**config.mk**
```make
export PLATFORM = asap7
export DESIGN_NAME = timer_sequencer
export DESIGN_NICKNAME = d
export VERILOG_FILES = /design/src/rtl/timer_seq_pkg.sv /design/src/rtl/timer_seq_decode.sv /design/src/rtl/timer_sequencer.sv
export SDC_FILE = /design/constraint.sdc
export NUM_CORES = 1
export LEC_CHECK = 0
export ABC_AREA = 0
export BUFFER_PORTS_ARGS = -buffer_cell BUFx2_ASAP7_75t_R
export CELL_PAD_IN_SITES_DETAIL_PLACEMENT = 1
export CELL_PAD_IN_SITES_GLOBAL_PLACEMENT = 2
export CORE_MARGIN = 1
export CORE_UTILIZATION = 25
export CORNER = TC
export CTS_BUF_LIST = BUFx4_ASAP7_75t_R BUFx8_ASAP7_75t_R
export DETAILED_ROUTE_END_ITERATION = 10
export PLACE_DENSITY_LB_ADDON = 0.1
export SLEW_MARGIN = 20
export SYNTH_ARGS = -nofsm -noshare
export SYNTH_HDL_FRONTEND = slang
export SYNTH_SLANG_ARGS = --single-unit
```
**constraint.sdc**
```tcl
# times in ps, capacitances in fF
create_clock -name clk -period 323 [get_ports clk]
set_input_delay 16.15 -clock clk [delete_from_list [all_inputs] [get_ports clk]]
set_output_delay 16.15 -clock clk [all_outputs]
set_load 5 [all_outputs]
```
**src/rtl/timer_seq_pkg.sv**
```systemverilog
// Shared encodings for the timer sequencer: widths, opcodes, FSM states and
// the instruction-word split helper.
package timer_seq_pkg;

  localparam int DATA_W = 8;
  localparam int OP_W   = 4;

  localparam logic [OP_W-1:0] OP_NOP  = 4'h0;
  localparam logic [OP_W-1:0] OP_LDI  = 4'h1;
  localparam logic [OP_W-1:0] OP_DEC  = 4'h2;
  localparam logic [OP_W-1:0] OP_INC  = 4'h3;
  localparam logic [OP_W-1:0] OP_JMP  = 4'h4;
  localparam logic [OP_W-1:0] OP_JZ   = 4'h5;
  localparam logic [OP_W-1:0] OP_JM   = 4'h6;
  localparam logic [OP_W-1:0] OP_WAIT = 4'h7;
  localparam logic [OP_W-1:0] OP_OUT  = 4'h8;
  localparam logic [OP_W-1:0] OP_ALM  = 4'h9;
  localparam logic [OP_W-1:0] OP_HALT = 4'hA;

  typedef enum logic [2:0] {
    ST_IDLE      = 3'd0,
    ST_FETCH     = 3'd1,
    ST_EXEC      = 3'd2,
    ST_WAIT_TICK = 3'd3,
    ST_HALT      = 3'd4
  } state_t;

  typedef struct packed {
    logic [OP_W-1:0]   op;
    logic [DATA_W-1:0] k;
  } instr_t;

  function automatic instr_t split_instr(input logic [OP_W+DATA_W-1:0] word);
    instr_t r;
    r.op = word[OP_W+DATA_W-1:DATA_W];
    r.k  = word[DATA_W-1:0];
    return r;
  endfunction

endpackage

```
**src/rtl/timer_seq_decode.sv**
```systemverilog
// Combinational instruction decode: next accumulator, PC request and
// next-state selects for one EXEC cycle.
module timer_seq_decode
  import timer_seq_pkg::*;
#(
  parameter int DW = timer_seq_pkg::DATA_W,
  parameter int OW = timer_seq_pkg::OP_W
) (
  input  logic [OW-1:0] op,
  input  logic [DW-1:0] k,
  input  logic [DW-1:0] acc,
  input  logic          mode,
  output logic [DW-1:0] acc_next,
  output logic          req_inc,
  output logic          req_load,
  output logic [DW-1:0] req_load_val,
  output logic          out_en,
  output logic          alm_en,
  output logic          alm_val,
  output logic          go_wait,
  output logic          go_halt,
  output logic          bad_op
);

  localparam logic [DW-1:0] ONE = DW'(1);

  always_comb begin
    acc_next     = acc;
    req_inc      = 1'b0;
    req_load     = 1'b0;
    req_load_val = '0;
    out_en       = 1'b0;
    alm_en       = 1'b0;
    alm_val      = k[0];
    go_wait      = 1'b0;
    go_halt      = 1'b0;
    bad_op       = 1'b0;
    case (op)
      OP_NOP: req_inc = 1'b1;
      OP_LDI: begin
        acc_next = k;
        req_inc  = 1'b1;
      end
      OP_DEC: begin
        acc_next = (acc == '0) ? '0 : acc - ONE;
        req_inc  = 1'b1;
      end
      OP_INC: begin
        acc_next = acc + ONE;
        req_inc  = 1'b1;
      end
      OP_JMP: begin
        req_load     = 1'b1;
        req_load_val = k;
      end
      OP_JZ: begin
        if (acc == '0) begin
          req_load     = 1'b1;
          req_load_val = k;
        end else begin
          req_inc = 1'b1;
        end
      end
      OP_JM: begin
        if (mode) begin
          req_load     = 1'b1;
          req_load_val = k;
        end else begin
          req_inc = 1'b1;
        end
      end
      OP_WAIT: go_wait = 1'b1;
      OP_OUT: begin
        out_en  = 1'b1;
        req_inc = 1'b1;
      end
      OP_ALM: begin
        alm_en  = 1'b1;
        req_inc = 1'b1;
      end
      OP_HALT: go_halt = 1'b1;
      default: begin
        // Undefined opcodes execute as NOP but leave a sticky trace.
        bad_op  = 1'b1;
        req_inc = 1'b1;
      end
    endcase
  end

endmodule

```
**src/rtl/timer_sequencer.sv**
```systemverilog
// Fetch/execute controller for the timer ISA; drives the external PC and
// reads its ROM one cycle after the PC value is presented.
//
// state        | meaning
// -------------+-------------------------------------------------------
// ST_IDLE      | stopped, waiting for start; no PC requests
// ST_FETCH     | ROM read of the word at pc_value in flight
// ST_EXEC      | decode rom_data, issue pc_inc/pc_load for this edge
// ST_WAIT_TICK | parked on a WAIT; next tick advances the PC
// ST_HALT      | parked on a HALT; start advances the PC, alarm held
module timer_sequencer
  import timer_seq_pkg::*;
#(
  parameter int DATA_W = timer_seq_pkg::DATA_W,
  parameter int OP_W   = timer_seq_pkg::OP_W
) (
  input  logic                   clk,
  input  logic                   reset,
  input  logic [DATA_W-1:0]      pc_value,
  input  logic [OP_W+DATA_W-1:0] rom_data,
  input  logic                   start,
  input  logic                   stop,
  input  logic                   tick,
  input  logic                   mode,
  output logic                   pc_inc,
  output logic                   pc_load,
  output logic [DATA_W-1:0]      pc_load_val,
  output logic                   pc_reset,
  output logic [DATA_W-1:0]      count_out,
  output logic                   count_valid,
  output logic                   alarm,
  output logic                   illegal
);

  state_t            state_q, state_d;
  logic [DATA_W-1:0] acc_q, acc_d;
  logic [DATA_W-1:0] count_q, count_d;
  logic              count_valid_q, count_valid_d;
  logic              alarm_q, alarm_d;
  logic              illegal_q, illegal_d;
  logic              pc_reset_q, pc_reset_d;

  instr_t            instr;
  logic [DATA_W-1:0] dec_acc;
  logic              dec_inc, dec_load;
  logic [DATA_W-1:0] dec_load_val;
  logic              dec_out, dec_alm, dec_alm_val;
  logic              dec_wait, dec_halt, dec_bad;

  assign instr = split_instr(rom_data);

  timer_seq_decode #(
    .DW (DATA_W),
    .OW (OP_W)
  ) u_decode (
    .op           (instr.op),
    .k            (instr.k),
    .acc          (acc_q),
    .mode         (mode),
    .acc_next     (dec_acc),
    .req_inc      (dec_inc),
    .req_load     (dec_load),
    .req_load_val (dec_load_val),
    .out_en       (dec_out),
    .alm_en       (dec_alm),
    .alm_val      (dec_alm_val),
    .go_wait      (dec_wait),
    .go_halt      (dec_halt),
    .bad_op       (dec_bad)
  );

  always_comb begin
    state_d       = state_q;
    acc_d         = acc_q;
    count_d       = count_q;
    count_valid_d = 1'b0;
    alarm_d       = alarm_q;
    illegal_d     = illegal_q;
    pc_reset_d    = 1'b0;
    pc_inc        = 1'b0;
    pc_load       = 1'b0;
    pc_load_val   = '0;

    // stop overrides everything else once the sequencer is running.
    if (stop && (state_q != ST_IDLE)) begin
      state_d    = ST_IDLE;
      pc_reset_d = 1'b1;
      alarm_d    = 1'b0;
    end else begin
      case (state_q)
        ST_IDLE: begin
          if (start) state_d = ST_FETCH;
        end
        ST_FETCH: state_d = ST_EXEC;
        ST_EXEC: begin
          acc_d       = dec_acc;
          pc_inc      = dec_inc;
          pc_load     = dec_load;
          pc_load_val = dec_load_val;
          if (dec_out) begin
            count_d       = acc_q;
            count_valid_d = 1'b1;
          end
          if (dec_alm) alarm_d = dec_alm_val;
          if (dec_bad) illegal_d = 1'b1;
          if (dec_wait)      state_d = ST_WAIT_TICK;
          else if (dec_halt) state_d = ST_HALT;
          else               state_d = ST_FETCH;
        end
        ST_WAIT_TICK: begin
          if (tick) begin
            pc_inc  = 1'b1;
            state_d = ST_FETCH;
          end
        end
        ST_HALT: begin
          if (start) begin
            pc_inc  = 1'b1;
            state_d = ST_FETCH;
          end
        end
        default: state_d = ST_IDLE;
      endcase
    end
  end

  always_ff @(posedge clk or negedge reset) begin
    if (!reset) begin
      state_q       <= ST_IDLE;
      acc_q         <= '0;
      count_q       <= '0;
      count_valid_q <= 1'b0;
      alarm_q       <= 1'b0;
      illegal_q     <= 1'b0;
      pc_reset_q    <= 1'b0;
    end else begin
      state_q       <= state_d;
      acc_q         <= acc_d;
      count_q       <= count_d;
      count_valid_q <= count_valid_d;
      alarm_q       <= alarm_d;
      illegal_q     <= illegal_d;
      pc_reset_q    <= pc_reset_d;
    end
  end

  assign count_out   = count_q;
  assign count_valid = count_valid_q;
  assign alarm       = alarm_q;
  assign illegal     = illegal_q;
  assign pc_reset    = pc_reset_q;

  // pc_value only addresses the ROM externally; the sequencer never needs it.
  logic unused_pc;
  assign unused_pc = ^pc_value;

endmodule

```
# Yosys cells after proc, flatten, opt, wreduce, memory -nomap -nowiden
# Index checks and enable logic that the tools add are counted.
[op_classes]
n_mux = 36
n_reduce_logical = 16
n_shift = 0
multipliers = 0
order_cmp = 0
eq_ne = 16
div_mod_pow = 0
bitwise_logic = 2
add_sub_neg = 2
[op_table]
columns = ["operator", "n"]
rows = [
  ["one-hot mux 8 bit (3 select lines)", 2],
  ["two-way mux 8 bit", 5],
  ["two-way mux 1 bit", 20],
  ["== test 4 x 3 -> 1 bit, second input constant", 4],
  ["two-way mux 3 bit", 5],
  ["== test 4 bit, second input constant", 3],
  ["one-hot mux 3 bit (4 select lines)", 1],
  ["OR reduction 11 bit", 1],
  ["one-hot mux 1 bit (3 select lines)", 3],
  ["AND reduction 3 bit", 3],
  ["adder 8 x 1 -> 8 bit, second input constant", 1],
  ["== test 4 x 2 -> 1 bit, second input constant", 2],
  ["logical NOT 8 bit", 1],
  ["subtractor 8 x 1 -> 8 bit, second input constant", 1],
  ["== test 3 x 2 -> 1 bit, second input constant", 2],
  ["nonzero test 3 bit", 2],
  ["== test 4 x 1 -> 1 bit, second input constant", 1],
  ["logical NOT 4 bit", 1],
  ["AND reduction 2 bit", 2],
  ["nonzero test 2 bit", 2],
  ["== test 3 x 1 -> 1 bit, second input constant", 1],
  ["== test 3 bit, second input constant", 1],
  ["logical NOT 3 bit", 1],
  ["inequality test 3 x 1 -> 1 bit, second input constant", 1],
  ["other kinds (5)", 6],
]
[totals]
input_bits = 26
latch_bits = 0
n_memories = 0
out_inout_bits = 22
reg_bits = 23
romBits = 0
mem_bits_rw = 0
word_cells = 79

# Logic depth before layout (Yosys ltp)
# Gate-level depths: netlist of the first run.
[logic_depth]
word_depth = 6
ltp_mapped = 7

# Hierarchy
# A second synthesis of the first run with hierarchy kept.
[unflattened]
cells_unflattened = 232
hier_area_um2 = 27.512
[by_module_without_submodules]
columns = ["module", "n_inst", "cells_per_inst", "area_each_um2"]
rows = [
  ["timer_sequencer", 1, 129, 17.875],
  ["timer_seq_decode", 1, 103, 9.637],
]

# Worst setup path after synthesis of the first run
# No wires, ideal clock.
[synth_timing]
path_type = "register to output"
start = "register acc_q[3]"
end = "output pc_load_val[0]"
path_stages_with_launch = 6
required_ps = 306.8
path_buffers = 0
path_slack_ps = 40.8
arrival_ps = 266.0
path_cell_list = "DFFASRHQNx1 > AND4x2 > NAND2x1 > OR3x1 > AOI21x1 > AND2x2"
[synth_via]
elab_chain_cells = 5
[synth_rtl]
columns = ["item", "line", "rtl"]
rows = [
  ["from (decl)", "timer_sequencer.sv:36", "logic [DATA_W-1:0] acc_q, acc_d;"],
  ["from (signal assigned)", "timer_sequencer.sv:130", "acc_q <= '0;"],
  ["from (signal assigned)", "timer_sequencer.sv:138", "acc_q <= acc_d;"],
  ["logical NOT 8 bit", "timer_seq_decode.sv:57", "if (acc == '0) begin"],
  ["two-way mux 8 bit", "timer_seq_decode.sv:57", ""],
  ["one-hot mux 8 bit (3 select lines)", "timer_seq_decode.sv:38", "case (op)"],
  ["two-way mux 8 bit", "timer_sequencer.sv:90", "case (state_q)"],
  ["two-way mux 8 bit", "timer_sequencer.sv:85", "if (stop && (state_q != ST_IDLE)) begin"],
  ["to (decl)", "timer_sequencer.sv:27", "output logic [DATA_W-1:0] pc_load_val,"],
]
# Every way passes these cells.

# Worst setup path after layout of the first run
[layout_timing]
start = "register acc_q[2]"
end = "output pc_inc"
[layout_via]
elab_chain_cells = 5
[layout_rtl]
columns = ["item", "line", "rtl"]
rows = [
  ["logical NOT 8 bit", "timer_seq_decode.sv:57", ""],
  ["two-way mux 1 bit", "timer_seq_decode.sv:57", ""],
  ["one-hot mux 1 bit (3 select lines)", "timer_seq_decode.sv:38", ""],
  ["one-hot mux 1 bit (3 select lines)", "timer_sequencer.sv:90", ""],
  ["two-way mux 1 bit", "timer_sequencer.sv:85", ""],
  ["to (decl)", "timer_sequencer.sv:25", "output logic pc_inc,"],
]
# Every way passes these cells.

==> run summary, run 1 <==
PortBufs: 39
Pre-antenna DRT Iters: 2
largest net degree at the start of global routing: 24
FF-to-FF Start: state_q[1]$_DFFE_PN0P_
WP data required: 307 ps
Worst-Margin Slew: 116.8 ps
CP endpoint kind: primary output
Tmin final: 314.6 ps
Setup CP Type: reg2out
reg-to-reg slack, setup: 33 ps
total clock sinks: 23
final setup violation count: 0
final hold slack: 2.861 ps
Arr. time, crit path: 298 ps
ys flop type: DFFASRHQNx1
nets: 291
post-synthesis cell count: 183
Layout area overhead: 31.93%
Iter 0 DRT Violations: 39
Hold Fails Final Rpt: 0
CP max stage cell: DFFASRHQNx1
period utilization: 97.38%
Slew HR: 63.51%
Ys Warns: 1
unrepaired setup endpoints after global routing: true
ratio of cells with drive above 1 in the final layout: 40.53%
critical-path cell list: AND4x2 > BUFx3 > AND4x2 > AOI21x1 > AO32x1 > BUFx2
worst stage delay on the critical path: 64 ps
reg2reg end: count_out[4]$_DFFE_PN0P_
gr ovfl total: 0
vias in the first global route: 1967
CP Launch Point: acc_q[2]$_DFFE_PN0P_
Netlist cell types: 32
Filler cells: 575
Hold Crit Class: in2async
post-synthesis async set-or-reset flop share: 100.0%
type of origin of the critical path: flop
global-route wire length before repair: 950 um
Vias/cell: 5.904
worst reg-to-reg path cell count: 6
drc violations: 0
clk slew on worst S/H paths: 26 ps
most frequent cells in the layout: BUFx2 (41), INVx1 (25), BUFx3 (25)
Critical path buffers and inverters: 2
CTS tree: built
Routed Antenna Nets: 0
Pwr Total: 0.0004457 W
largest fanout on the critical path: 3
outcome: complete, no violations
H-tree levels: 1
Synth Register Bits: 23
TritonCTS buffer count: 3
Worst VDD drop: 2473 uV
Starting Density: 25.84%
Rows: 35
crit-path leading delay family: simple AND/OR/NAND/NOR gates
ant diodes: 0
Synth Area per Inst: 0.1290 um2
power per cell area: 14310 nW/um2
via count: 1972
IO Count: 48
Max clock buf depth: 2
Final Routed Wirelength: 611 um
Static Leak: 24.05 nW
commonest non-fill, non-tap cell in the layout: BUFx2
GPL Wtd Cong: 0.5321
Worst-Skew Late Latency: 55 ps
Fmax: 3179 MHz
Die H: 11.72 um
chip width: 11.72 um
die area: 137.3 um2
final setup skew: 3.391 ps
WL/cell: 1.829 um
post-layout util: 34.09%
final slew viol count: 0
DP Wirelength: 455 um
Placeable Area: 91.34 um2
area of the mapped netlist: 23.61 um2
MaxCap Viol Count: 0
most used cell, CP: AND4x2
Total GRT Usage: 5.539%
Root Buffer: BUFx4
sequential-to-total area share from yosys stat: 36.94%
[flip-flops by register name, summed over array words and instances (netlist names)]
signal	flops
pc_reset	1
alarm	1
count_valid	1
state_q	3
acc_q	8
count_out	8
illegal	1
[routing by layer]
layer  up-vias  global-route usage, %  routed length, um
M7           -                      0                  0
M6           0                      0                  0
M5           0                  1.978                 25
M4          25                  1.529                 34
M3          80                  10.57                281
M2        1089                  12.99                269
M1         778                      -                  -
[how the worst max path moves through the flow]
stage                                to  slack, ps  depth (start not counted)
3_3_place_gp   count_out[4]$_DFFE_PN0P_         31                          5
6_report                         pc_inc          8                          6
4_1_cts                  pc_load_val[6]          6                          7
5_1_grt                  pc_load_val[3]         -2                          7
3_5_place_dp   count_out[4]$_DFFE_PN0P_         32                          5
2_1_floorplan            pc_load_val[0]         41                          5
[worst reg2reg max path, stage delays in order, from the launching register on]
cell         delay [ps]
DFFASRHQNx1          83
INVx1                25
OAI21x1              23
INVx2                11
OR4x1                77
AND2x2               45
AOI21x1              12
[synth_stat cells (2+ instances only)]
library cell | count | area [um2]
DFFASRHQNx1 | 23 | 8.719
AO21x1 | 9 | 0.7873
OR4x1 | 6 | 0.6124
OA211x2 | 3 | 0.3499
BUFx2 | 7 | 0.5103
OR5x1 | 2 | 0.2333
NOR2x1 | 4 | 0.3499
OR3x1 | 7 | 0.6124
BUFx6f | 3 | 0.4374
NAND2x1 | 15 | 1.312
AND2x2 | 15 | 1.312
AND4x1 | 4 | 0.4082
OAI21x1 | 8 | 0.9331
OA21x2 | 11 | 1.123
INVx1 | 25 | 1.094
AND3x1 | 9 | 0.7873
AO221x1 | 4 | 0.5832
AO22x1 | 2 | 0.2624
AOI21x1 | 9 | 1.050
AO32x1 | 5 | 0.5832
[what timing repair did]
action / 4_1_cts / 5_1_grt
cloned: 0 / 0
hold endpoints to repair: 30 / 0
setup buffers: 5 / 0
hold buffers: 10 / 0
pin swaps: 1 / 1
resized for setup: 0 / 9
endpoints found under the setup margin: 9 / 9
[cells by family after synthesis]
group / share of synthesized area [%]
buffers and inverters: 9.389
other: 0.1853
flip-flops: 36.94
AND/OR/NAND/NOR: 25.20
XOR/XNOR: 1.421
AO/OA/AOI/OAI: 26.87
[power breakdown]
part            total, W  leakage, nW  switching, W  internal [W]
Combinational   0.000250         19.5      0.000136      0.000114
Clock          0.0000502        0.477     0.0000278     0.0000224
Sequential      0.000145         4.10     0.0000214      0.000124
Total           0.000446         24.0      0.000186      0.000260
[per-stage QoR]
step           instances  worst slack (ps)  TNS, ps  instance area [um2]
5_1_grt              334            -2.474   -11.23                31.14
6_report             334             8.449        0                31.14
2_1_floorplan        205             40.83        0                24.57
4_1_cts              334             6.278        0                31.01
3_3_place_gp         315             31.04        0                29.44
3_5_place_dp         315             31.73        0                29.44
[final cells by class]
| type | count | area [um2] | share of cell area, % |
|---|---|---|---|
| flip-flops and latches | 23 | 8.719 | 28.00 |
| tie cells | 23 | 1.006 | 3.230 |
| repair buffers | 66 | 5.176 | 16.62 |
| clock buffers | 4 | 0.4082 | 1.311 |
| well taps | 70 | 2.041 | 6.554 |
| inverters | 26 | 1.152 | 3.698 |
| multi-input cells | 122 | 12.64 | 40.59 |
(Power assumes the default switching activity.)
==> inputs of run 2 (changes only) <==
--- a/config.mk
+++ b/config.mk
@@ -14,6 +14,7 @@
 export CORNER = TC
 export CTS_BUF_LIST = BUFx4_ASAP7_75t_R BUFx8_ASAP7_75t_R
 export DETAILED_ROUTE_END_ITERATION = 10
+export HOLD_SLACK_MARGIN = 15.0
 export PLACE_DENSITY_LB_ADDON = 0.1
 export SLEW_MARGIN = 20
 export SYNTH_ARGS = -nofsm -noshare
==> constraint.sdc (replaced) <==
# times in ps, capacitances in fF
create_clock -name clk -period 323 [get_ports clk]
set_input_delay 16.15 -clock clk [delete_from_list [all_inputs] [get_ports clk]]
set_output_delay 16.15 -clock clk [all_outputs]
set_load 1 [all_outputs]
==> run 2 against run 1 <==
Compared with the run above:
- wire length down 0.49%
- sequential power about the same
- sequential share of layout area down 1.2 points
- worst hold slack better by 13 ps
- design area up 4.5%
- worst setup slack better by 2.3 ps
- non-clock buffer count up 20
- total power down 3.2%
- via count up 5.2%
- clock-buffer cell count unchanged
- final cell count up 6.0%
- global-route usage about the same
- critical endpoint is now pc_load_val[6]
==> run summary, run 2 (same netlist as run 1, synthesis figures left out) <==
outcome: complete, no violations
Filler cells: 598 (+4.0%)
PortBufs: 39 (unchanged)
post-layout util: 35.63% (+1.5 points)
PostCTS Resize Cnt: 0 (unchanged)
GPL Wtd Cong: 0.5327 (+0.11%)
TritonCTS buffer count: 3 (unchanged)
DP Wirelength: 457.3 um (+0.51%)
dpl ws: 30.90 ps (-0.8358 ps)
Die H: 11.72 um (unchanged)
final setup violation count: 0 (unchanged)
clk slew on worst S/H paths: 27 ps (about the same)
drc violations: 0 (unchanged)
critical-path cell list: AND4x2 > NAND2x1 > OR3x1 > AOI21x1 > BUFx3 > AND2x2 > BUFx2
Hold Crit Class: in2reg
CP max stage cell: DFFASRHQNx1
worst reg-to-reg path cell count: 5 (-1)
largest fanout on the critical path: 5 (+2)
Worst VDD drop: 2819 uV (+14%)
H-tree levels: 1 (unchanged)
Placeable Area: 91.34 um2 (unchanged)
WL/cell: 1.718 um (-6.1%)
type of origin of the critical path: flop
Root Buffer: BUFx4
Iter 0 DRT Violations: 41 (+5.1%)
post-route insts no fill: 354 (+6.0%)
ratio of cells with drive above 1 in the final layout: 44.37% (+3.8 points)
Final WS setup: 10.76 ps (+2.313 ps)
MaxCap Viol Count: 0 (unchanged)
die area: 137.3 um2 (unchanged)
final slew viol count: 0 (unchanged)
largest net degree at the start of global routing: 24 (unchanged)
ant diodes: 0 (unchanged)
commonest non-fill, non-tap cell in the layout: BUFx2
Total GRT Usage: 5.558% (+0.019 points)
area of the multi-input gates: 12.63 um2 (-0.12%)
Final Routed Wirelength: 608 um (-0.49%)
CTS tree: built
nets: 311 (+6.9%)
via count: 2075 (+5.2%)
Layout area overhead: 37.86%
Worst-Margin Slew: 115.8 ps (-0.9719 ps)
gr ovfl total: 0 (unchanged)
most frequent cells in the layout: BUFx2 (64), INVx1 (25), DFFASRHQNx1 (23), TIEHIx1 (23), BUFx3 (22)
global-route wire length before repair: 971 um (+2.2%)
DP Cell Count: 314 (-0.32%)
Routed Antenna Nets: 0 (unchanged)
Worst-Skew Late Latency: 54 ps (about the same)
vias in the first global route: 2022 (+2.8%)
total clock sinks: 23 (unchanged)
Starting Density: 25.84% (unchanged)
FF-to-FF Start: state_q[0]$_DFFE_PN0P_
IO Count: 48 (unchanged)
Static Leak: 25.37 nW (+5.5%)
CP Launch Point: acc_q[2]$_DFFE_PN0P_
period utilization: 96.67% (-0.72 points)
Hold Fails Final Rpt: 0 (unchanged)
FF+latch area: 8.719 um2 (unchanged)
Pwr Total: 0.0004313 W (-3.2%)
Arr. time, crit path: 296 ps (-2 ps)
Vias/cell: 5.862 (-0.72%)
power per cell area: 13250 nW/um2 (-7.4%)
Rows: 35 (unchanged)
Setup TNS: 0 ps (unchanged)
WP data required: 307 ps (about the same)
chip width: 11.72 um (unchanged)
worst stage delay on the critical path: 64 ps (about the same)
Fmax: 3203 MHz (+0.74%)
Setup CP Type: reg2out
Slew HR: 63.82% (+0.30 points)
crit path to: pc_load_val[6]
CP endpoint kind: primary output
reg2reg end: count_out[4]$_DFFE_PN0P_
Pre-antenna DRT Iters: 2 (unchanged)
Max clock buf depth: 2 (unchanged)
unrepaired setup endpoints after global routing: false
final setup skew: 3.055 ps (-0.3353 ps)
reg-to-reg slack, setup: 33 ps (about the same)
Tmin final: 312.2 ps (-2.313 ps)
## run 2: metrics by stage
step / hold WS [ps] / cell area (um2)
global route: 15.95 / 32.54
finish: 15.76 / 32.54
floorplan: -5.013 / 24.57
CTS: 15.79 / 31.93
detailed placement: 37.57 / 29.35
global placement: 37.56 / 29.35
## run 2: how the worst min path moves through the flow
stage / start / endpoint / slack (ps) / depth (start not counted)
6_report: rom_data[2] / acc_q[2]$_DFFE_PN0P_ / 16 / 4
5_1_grt: rom_data[2] / acc_q[2]$_DFFE_PN0P_ / 16 / 4
4_1_cts: rom_data[2] / acc_q[2]$_DFFE_PN0P_ / 16 / 4
3_5_place_dp: reset / count_out[4]$_DFFE_PN0P_ / 38 / 1
3_3_place_gp: reset / count_out[4]$_DFFE_PN0P_ / 38 / 1
2_1_floorplan: reset / acc_q[0]$_DFFE_PN0P_ / -5 / 0
## run 2: cell type report
| cell class | instances | area share [%] |
|---|---|---|
| multi-input cells | 122 | 38.80 |
| flip-flops and latches | 23 | 26.79 |
| repair buffers | 86 | 20.25 |
| well taps | 70 | 6.272 |
| inverters | 26 | 3.539 |
| tie cells | 23 | 3.091 |
| clock buffers | 4 | 1.254 |
## run 2: report_power, final
group	internal (W)	switching, W
Combinational	0.000123	0.000112
Clock	0.0000224	0.0000275
Sequential	0.000124	0.0000226
Total	0.000269	0.000162
## run 2: routing by layer
layer	vias up	wire length, um	global-route usage [%]
M4	22	33	1.470
M7	-	0	0
M1	817	-	-
M6	0	0	0
M5	0	23	1.735
M3	81	273	10.37
M2	1155	277	13.59
## run 2: repair_timing
item | CTS | global route
gates cloned | 0 | 0
setup endpoints to repair | 9 | 8
hold buffers | 25 | 0
setup buffers | 4 | 7
pin swaps | 1 | 10
endpoints found under the hold margin | 36 | 0
## run 2: critical path, delay by kind of cell (launching register included)
kind,cells,cell delay (ps)
buffers and inverters,2,43
AND/OR/NAND/NOR,4,118
flip-flops,1,64
AO/OA/AOI/OAI,1,15
==> inputs of run 3 (changes only) <==
--- a/config.mk
+++ b/config.mk
@@ -8,7 +8,7 @@
 export ABC_AREA = 0
 export BUFFER_PORTS_ARGS = -buffer_cell BUFx2_ASAP7_75t_R
 export CELL_PAD_IN_SITES_DETAIL_PLACEMENT = 1
-export CELL_PAD_IN_SITES_GLOBAL_PLACEMENT = 2
+export CELL_PAD_IN_SITES_GLOBAL_PLACEMENT = 1
 export CORE_MARGIN = 1
 export CORE_UTILIZATION = 25
 export CORNER = TC
@@ -16,6 +16,7 @@
 export DETAILED_ROUTE_END_ITERATION = 10
 export HOLD_SLACK_MARGIN = 15.0
 export PLACE_DENSITY_LB_ADDON = 0.1
+export SETUP_SLACK_MARGIN = 40.0
 export SLEW_MARGIN = 20
 export SYNTH_ARGS = -nofsm -noshare
 export SYNTH_HDL_FRONTEND = slang
==> run 3 against run 2 <==
Compared with the run above:
- wire length increased by 3.9%
- worst hold slack improved by 0.65 ps
- first-iteration DRC count decreased by 29%
- total power increased by 0.92%
- critical path type unchanged
- critical endpoint is now pc_load_val[3]
==> run summary, run 3 (same netlist as run 1, synthesis figures left out) <==
outcome: complete, no violations
DRT M2 WL: 271 um (-2.2%)
clk slew on worst S/H paths: 27 ps (about the same)
Fmax: 3290 MHz (+2.7%)
Rows: 35 (unchanged)
Slew HR: 66.32% (+2.5 points)
Iter 0 DRT Violations: 29 (-29%)
ratio of cells with drive above 1 in the final layout: 44.91% (+0.55 points)
DR WL M3: 292 um (+7.0%)
PortBufs: 39 (unchanged)
final slew viol count: 0 (unchanged)
total clock sinks: 23 (unchanged)
Max clock buf depth: 2 (unchanged)
Layout area overhead: 40.52%
Static Leak: 27.36 nW (+7.8%)
WP data required: 307 ps (about the same)
DP Cell Count: 313 (-0.32%)
Tmin final: 304.0 ps (-8.245 ps)
Final WS setup: 19.01 ps (+8.245 ps)
critical-path cell list: AND4x2 > NAND2x1 > OR3x1 > AOI21x1 > BUFx6f > AND2x2 > BUFx3
TritonCTS buffer count: 3 (unchanged)
Worst-Skew Late Latency: 54 ps (about the same)
CTS tree: built
commonest non-fill, non-tap cell in the layout: BUFx2
WL/cell: 1.780 um (+3.7%)
largest net degree at the start of global routing: 24 (unchanged)
Worst VDD drop: 3236 uV (+15%)
ant diodes: 0 (unchanged)
die area: 137.3 um2 (unchanged)
period utilization: 94.12% (-2.6 points)
Die H: 11.72 um (unchanged)
area of the multi-input gates: 12.82 um2 (+1.5%)
worst stage delay on the critical path: 64 ps (about the same)
final setup skew: 2.512 ps (-0.5434 ps)
CP endpoint kind: primary output
Hold Crit Class: in2reg
nets: 312 (+0.32%)
Hold Fails Final Rpt: 0 (unchanged)
drc violations: 0 (unchanged)
Filler cells: 590 (-1.3%)
Worst-Margin Slew: 107.8 ps (-8.023 ps)
Vias/cell: 6.099 (+4.0%)
post-route insts no fill: 355 (+0.28%)
power per cell area: 13120 nW/um2 (-0.99%)
dpl ws: 17.65 ps (-13.25 ps)
Setup CP Type: reg2out
Routed Antenna Nets: 0 (unchanged)
most frequent cells in the layout: BUFx2 (56), BUFx3 (27), INVx1 (25)
M4 WL: 41 um (+24%)
vias in the first global route: 2076 (+2.7%)
Arr. time, crit path: 288 ps (-8 ps)
gr ovfl total: 0 (unchanged)
unrepaired setup endpoints after global routing: true
H-tree levels: 1 (unchanged)
via count: 2165 (+4.3%)
Placeable Area: 91.34 um2 (unchanged)
DP Wirelength: 456.2 um (-0.24%)
type of origin of the critical path: flop
CP max stage cell: DFFASRHQNx1
FF+latch area: 8.719 um2 (unchanged)
GPL Wtd Cong: 0.5307 (-0.38%)
Starting Density: 25.84% (unchanged)
chip width: 11.72 um (unchanged)
Pre-antenna DRT Iters: 2 (unchanged)
MaxCap Viol Count: 0 (unchanged)
IO Count: 48 (unchanged)
Setup TNS: 0 ps (unchanged)
Total GRT Usage: 5.751% (+0.19 points)
global-route wire length before repair: 1016 um (+4.6%)
final setup violation count: 0 (unchanged)
Final Routed Wirelength: 632 um (+3.9%)
largest fanout on the critical path: 6 (+1)
Root Buffer: BUFx4
## run 3: worst paths after layout
check	slack, ps	cells past startpoint	to	from
max in group asynchronous	276	4	state_q[0]$_DFFE_PN0P_	reset
max	19	7	pc_load_val[3]	acc_q[0]$_DFFE_PN0P_
min	16	4	acc_q[4]$_DFFE_PN0P_	rom_data[4]
max reg2reg	48	6	acc_q[6]$_DFFE_PN0P_	acc_q[4]$_DFFE_PN0P_
min reg2reg	70	2	count_out[0]$_DFFE_PN0P_	count_out[0]$_DFFE_PN0P_
min in group asynchronous	19	4	count_out[0]$_DFFE_PN0P_	reset
## run 3: what timing repair did
item,CTS,global route
setup buffers,10,2
endpoints found under the hold margin,36,0
gates resized for setup,12,4
pin swaps,9,4
setup endpoints to repair,18,18
hold buffers,26,0
cloned,0,0
## run 3: routing by layer
layer	vias up	GRT usage, %	part of all wire (%)
M1	818	-	-
M2	1224	13.79	43
M3	96	10.89	46
M4	27	1.646	6.5
M5	0	1.765	4.1
M6	0	0	0
M7	-	0	0
## run 3: metrics by stage
stage	power [W]	area, um2	utilization, %	hold slack [ps]
2_1_floorplan	0.0003092	24.57	-	-5.013
3_3_place_gp	0.0003610	29.26	32.04	36.02
3_5_place_dp	0.0003608	29.26	32.04	36.71
4_1_cts	0.0004333	32.76	35.87	15.58
5_1_grt	0.0004549	33.17	36.31	15.82
6_report	0.0004353	33.17	36.31	16.40
## run 3: report_power, final
group	internal, W	switching (W)
registers	0.000124	0.0000204
clock network	0.0000224	0.0000287
logic	0.000125	0.000115
## run 3: worst max-delay path: cells and delay by family, from the launching register on
family                 cells  cell delay (ps)
AO/OA/AOI/OAI              1               18
buffers and inverters      2               40
flip-flops                 1               64
AND/OR/NAND/NOR            4              109
## run 3: area by class of cell
cell class / count / area share [%]
tie cells: 23 / 3.033
well taps: 70 / 6.154
clock buffers: 4 / 1.231
repair buffers: 87 / 21.19
flip-flops and latches: 23 / 26.29
inverters: 26 / 3.473
multi-input cells: 122 / 38.64
